==> src/rtl/fsm_event_counter.sv <==
// Counts qualified events on FSM_in and pulses FSM_out once COUNT_N have been seen.
// Optional inactivity abort while counting is compiled in with FSM_CNT_TIMEOUT_EN.

module fsm_event_counter #(
    parameter int CNT_W        = 4,
    parameter int COUNT_N      = 5,
    parameter int EDGE_MODE    = 0,
    parameter int AUTO_RESTART = 1,
    parameter int TIMEOUT_CYC  = 16
) (
    input  logic             Clk,
    input  logic             rst_n,
    input  logic             FSM_en,
    input  logic             FSM_clr,
    input  logic             FSM_in,
    output logic             FSM_out,
    output logic             FSM_busy,
    output logic             FSM_hold,
    output logic [CNT_W-1:0] FSM_cnt,
    output logic             FSM_timeout
);

    // state | meaning
    // IDLE  | no sequence in progress, cnt = 0
    // COUNT | sequence in progress, cnt = events accepted so far
    // HOLD  | sequence complete, parked until FSM_clr (AUTO_RESTART = 0)
    typedef enum logic [2:0] {
        IDLE  = 3'b000,
        COUNT = 3'b001,
        HOLD  = 3'b010
    } state_t;

    localparam logic [CNT_W-1:0] CNT_LAST = CNT_W'(COUNT_N - 1);

    state_t           state;
    state_t           state_nxt;
    logic [CNT_W-1:0] cnt;
    logic [CNT_W-1:0] cnt_nxt;
    logic             out_q;
    logic             out_nxt;
    logic             in_d;
    logic             ev;
    logic             tmo_hit;

    // in_d is always referenced so level mode does not leave it dangling
    assign ev = FSM_en & FSM_in & ((EDGE_MODE == 0) | ~in_d);

    always_comb begin
        state_nxt = state;
        cnt_nxt   = cnt;
        out_nxt   = 1'b0;
        if (FSM_clr) begin
            state_nxt = IDLE;
            cnt_nxt   = '0;
        end else if (tmo_hit) begin
            state_nxt = IDLE;
            cnt_nxt   = '0;
        end else begin
            case (state)
                IDLE: begin
                    if (ev) begin
                        state_nxt = COUNT;
                        cnt_nxt   = CNT_W'(1);
                    end else begin
                        cnt_nxt   = '0;
                    end
                end
                COUNT: begin
                    if (ev) begin
                        if (cnt == CNT_LAST) begin
                            cnt_nxt   = '0;
                            out_nxt   = 1'b1;
                            state_nxt = (AUTO_RESTART != 0) ? IDLE : HOLD;
                        end else begin
                            cnt_nxt   = cnt + CNT_W'(1);
                        end
                    end
                end
                HOLD: begin
                    cnt_nxt = '0;
                end
                default: begin
                    state_nxt = IDLE;
                    cnt_nxt   = '0;
                end
            endcase
        end
    end

    always_ff @(posedge Clk or negedge rst_n) begin
        if (!rst_n) begin
            state <= IDLE;
            cnt   <= '0;
            out_q <= 1'b0;
            in_d  <= 1'b0;
        end else begin
            state <= state_nxt;
            cnt   <= cnt_nxt;
            out_q <= out_nxt;
            in_d  <= FSM_in;
        end
    end

`ifdef FSM_CNT_TIMEOUT_EN
    localparam int TMR_W = $clog2(TIMEOUT_CYC + 1);

    logic [TMR_W-1:0] timer;
    logic             tmo_q;

    assign tmo_hit = (state == COUNT) && (timer == TMR_W'(TIMEOUT_CYC));

    // Timer only runs while the sequence stays in COUNT without a new event
    always_ff @(posedge Clk or negedge rst_n) begin
        if (!rst_n) begin
            timer <= '0;
            tmo_q <= 1'b0;
        end else begin
            tmo_q <= tmo_hit & ~FSM_clr;
            if (FSM_clr || ev || tmo_hit || (state_nxt != COUNT))
                timer <= '0;
            else
                timer <= timer + TMR_W'(1);
        end
    end

    assign FSM_timeout = tmo_q;
`else
    assign tmo_hit     = 1'b0;
    assign FSM_timeout = 1'b0;
`endif

    assign FSM_out  = out_q;
    assign FSM_cnt  = cnt;
    assign FSM_busy = (state == COUNT);
    assign FSM_hold = (state == HOLD);

endmodule

==> config.mk <==
export PLATFORM = asap7
export DESIGN_NAME = fsm_event_counter
export DESIGN_NICKNAME = d
export VERILOG_FILES = /design/src/rtl/fsm_event_counter.sv
export SDC_FILE = /design/constraint.sdc
export NUM_CORES = 1
export LEC_CHECK = 0
export BUFFER_PORTS_ARGS = -buffer_cell BUFx2_ASAP7_75t_R
export CELL_PAD_IN_SITES_DETAIL_PLACEMENT = 0
export CELL_PAD_IN_SITES_GLOBAL_PLACEMENT = 1
export CORE_AREA = 1 1 5.1 5.3
export CORNER = BC
export DETAILED_ROUTE_END_ITERATION = 16
export DIE_AREA = 0 0 6.1 6.3
export GPL_ROUTABILITY_DRIVEN = 1
export PLACE_DENSITY = 0.76
export SYNTH_ARGS = -nofsm -noshare
export SYNTH_HDL_FRONTEND = slang
export SYNTH_SLANG_ARGS = --single-unit
==> constraint.sdc <==
# times in ps, capacitances in fF
create_clock -name Clk -period 150 [get_ports Clk]
set_input_delay 15 -clock Clk [delete_from_list [all_inputs] [get_ports Clk]]
set_output_delay 15 -clock Clk [all_outputs]
set_load 1 [all_outputs]
# Word level (Yosys, flattened, before mapping)
# Index checks and enable logic that the tools add are counted.
# totals
register_bits,8
input_bits,5
output_inout_bits,8
elab_cells,28
# classes
add_sub_neg,1
n_eq_ne,7
muxes,14
n_bitwise,1
reduce_logical,2
# ops
operator,count
$mux W3,4
$mux W4,3
$pmux W3 S3,1
$pmux W4 S2,1
$ne A3 B2 Y1 const B,2
$mux W1,5
$add A4 B1 Y4 const B,1
$eq A4 B3 Y1 const B,1
$reduce_and A4 Y1,1
$eq A3 B1 Y1 const B,1
$eq A3 B2 Y1 const B,1
$logic_not A3 Y1,1
$ne A3 B3 Y1 const B,1
$ne A2 B2 Y1 const B,1
$and A1 B1 Y1,1

# Logic depth before layout (Yosys ltp)
# logic_depth
word_depth,5
depth_mapped,3
depth_no_buf,3

# Worst setup path after synthesis
# Ideal clock, no wire load.
# synth_path
kind,register to register
start,"register cnt[0], in the netlist FSM_cnt[0]"
end,register state[0]
setup_ps,5.9
t_arrival_ps,124.1
t_required_ps,144.1
path_slack_ps,20.0
path_stages_with_launch,4
n_path_buf,0
period_less_slack_ps,130.0
path_cell_list,DFFASRHQNx1 -> INVx5 -> OR5x1 -> OA211x2
# synth_between
elab_chain_cells,3
# synth_lines
item,line,text
from (decl),37,logic [CNT_W-1:0] cnt;
from (signal assigned),98,cnt <= cnt_nxt;
$eq A4 B3 Y1,70,if (cnt == CNT_LAST) begin
$ne A3 B2 Y1 (no line),n/a,
$reduce_and A4 Y1 (no line),n/a,
to (signal assigned),97,state <= state_nxt;
to (decl),35,state_t state;
# Every way passes these cells.
# A chain may end at the register's enable or synchronous reset.

# Worst setup path after layout
# Same ends and word-level chain as after synthesis.

==> flow_metrics.tcl <==
set metrics [dict create \
    status "completed" \
    synthTopCellsByCount "DFFASRHQNx1, INVx1, NAND2x1, AO21x1, NOR2x1" \
    top_usage_layer "M2" \
    crit_path_end_kind "register" \
    synth_seq_area_share_pct 43.7 \
    fp.coreArea_sq_um 16.4 \
    cts_resized 0 \
    cts_max_level 1 \
    finalHoldViolCount 0 \
    peakVddDrop_mv 2.63 \
    grt_overflow 0 \
    nets 68 \
    ys_seq_elements 6 \
    rsz0062_at_grt "false" \
    hpwl_microns 84.8 \
    cts_setup_buffers 0 \
    worstPathArrival_ps 157 \
    yosys.area.top_type "DFFASRHQNx1" \
    syn_inst 41 \
    worst_slew_pin_slew_ps 54.4 \
    clockBufferDepth 2 \
    clkTransAtPathRegs_ps 9 \
    finalCritPeriodShare_pct 90.1 \
    cp-start-kind "register" \
    viasPerCell 4.89 \
    slowest_delay_ps 61 \
    dieArea_sq_um 38.4 \
    drt-wirelength-per-cell_microns 1.14 \
    clk_latency_ps 26 \
    drc 0 \
    cp_cell_sequence "INVx5, OR5x1, OA211x2" \
    final_area_sq_um 7.38 \
    cts_tree "built" \
    rr_worst_depth 3 \
    num_rows 15 \
    grt_usage_pct 3.72 \
    dr_total_vias 445 \
    critPathKind "reg -> reg" \
    final-setup-viol-count 0 \
    io_buffers 10 \
    worstPathRequired_ps 172 \
    grtUsagem4_pct 0.803 \
    die_h_microns 6.30 \
    hold_class "in -> async" \
    synthFlopType "DFFASRHQNx1" \
    slew_headroom_pct 83.0 \
    finalMaxSlewViolations 0 \
    io_pins 13 \
    ys_types 20 \
    avgSynthCellArea_sq_um 0.127 \
    drive_gt1_share_pct 36.1 \
    grt_pass1_vias 410 \
    grt_pass1_wl_microns 174 \
    cap_violations 0 \
    use_m2_pct 8.06 \
    drt_iter0_markers 8 \
    initial_core_util_pct 31.7 \
    final.min_clock_period_ps 135 \
    numCtsBuffers 3 \
    dr.pass1.iters 2 \
    synth_area_leaders "DFFASRHQNx1, NAND2x1, AO21x1" \
    m3_usage_pct 6.59 \
    powerDensity_nw_per_um2 14400 \
    diodes 0 \
    crit_fanout 6 \
    async_flop_share_pct 100 \
    routed_wirelength_microns 104 \
    skew_ps 0.987 \
    fmax_mhz 7400 \
    tns_ps 0 \
    postPlaceCellArea_sq_um 7.01 \
    yosysTopAreaCellShare_pct 43.7 \
    grt_max_degree 9 \
    p_leak_nw 3.26 \
    ant_nets 0 \
    gp_congestion 0.460 \
    area_growth_pct 41.7 \
    netlist_area_sq_um 5.21 \
    die_w_microns 6.10 \
    clock-sinks 6 \
    slowest_stage "DFFASRHQNx1" \
    root_buffer "BUFx2" \
    yosys_warnings 1 \
]
==> cell families (layout without fill, tap and decap cells) <==
kind of cell    count (synthesis)  in the layout  share of synthesized area (%)
compound gates                  7              7                           14.3
simple gates                   17             17                           30.5
buf+inv                         9             23                           9.80
flops                           6              6                           43.7
other cells                     2              8                           1.68
==> layout by cell type (no fill, tap or decap) <==
master,n
NOR2x1,3
OR5x1,1
AO33x2,1
AO21x1,3
DFFASRHQNx1,6
BUFx2,15
OR4x1,1
OR3x1,2
INVx1,6
INVx5,1
AND3x1,1
TIELOx1,2
OA211x2,1
TIEHIx1,6
OAI21x1,1
AND4x1,2
AND2x2,2
BUFx3,1
NAND2x1,4
OA21x2,1
AND5x1,1
==> sequential cells by signal (all words and copies together) (netlist names) <==
register,flops
FSM_out,1
state,1
FSM_cnt,4
==> worst max-delay path, delay by kind of cell, from the launching register on <==
family / cells / cell delay (ps)
flip-flops: 1 / 61
AO/OA/AOI/OAI: 1 / 26
buffers and inverters: 1 / 10
AND/OR/NAND/NOR: 1 / 31
==> power by group <==
part	internal (W)	switching, W
Combinational	0.00000833	0.0000106
Clock	0.0000265	0.0000214
Sequential	0.0000367	0.00000255
==> cell type report <==
cell class                 instances  area, sq um
sequential                         6         2.27
clock buffer                       3        0.219
tap                               30        0.875
fill                             104         9.03
timing repair buffer              13        0.962
inverter                           7        0.365
multi-input combinational         24         2.33
tie                                8        0.350
==> layer usage <==
metal / wire [microns] / up-vias / share of wire, %
M3: 47 / 28 / 45
M6: 0 / 0 / 0
M1: - / 170 / -
M7: 0 / - / 0
M2: 40 / 239 / 38
M4: 9 / 8 / 8.7
M5: 5 / 0 / 4.8
==> worst paths after layout <==
check                             end  slack, ps       start
max                          state[0]         15  FSM_cnt[0]
min                           FSM_out          7       rst_n
max reg2reg                  state[0]         15  FSM_cnt[0]
min reg2reg                FSM_cnt[0]         59    state[0]
max in group asynchronous  FSM_cnt[0]        132       rst_n
min in group Clk           FSM_cnt[0]         14     FSM_clr
==> repair_timing <==
action,in CTS,in global routing
hold endpoints to repair,6,0
setup endpoints to repair,0,0
hold buffers,2,0
==> metrics by stage <==
step	utilization [%]	std cells	hold slack (ps)	power (W)	worst slack, ps
3_5_place_dp	42.8	86	19.5	0.0000577	16.9
6_report	45.0	91	6.71	0.000106	14.9
2_1_floorplan	-	47	-1.90	0.0000513	20.0
3_3_place_gp	42.8	86	19.1	0.0000576	17.8
5_1_grt	45.0	91	6.68	0.000110	12.5
4_1_cts	45.0	91	6.29	0.000107	15.6
Power figures use the tool's default switching activity.
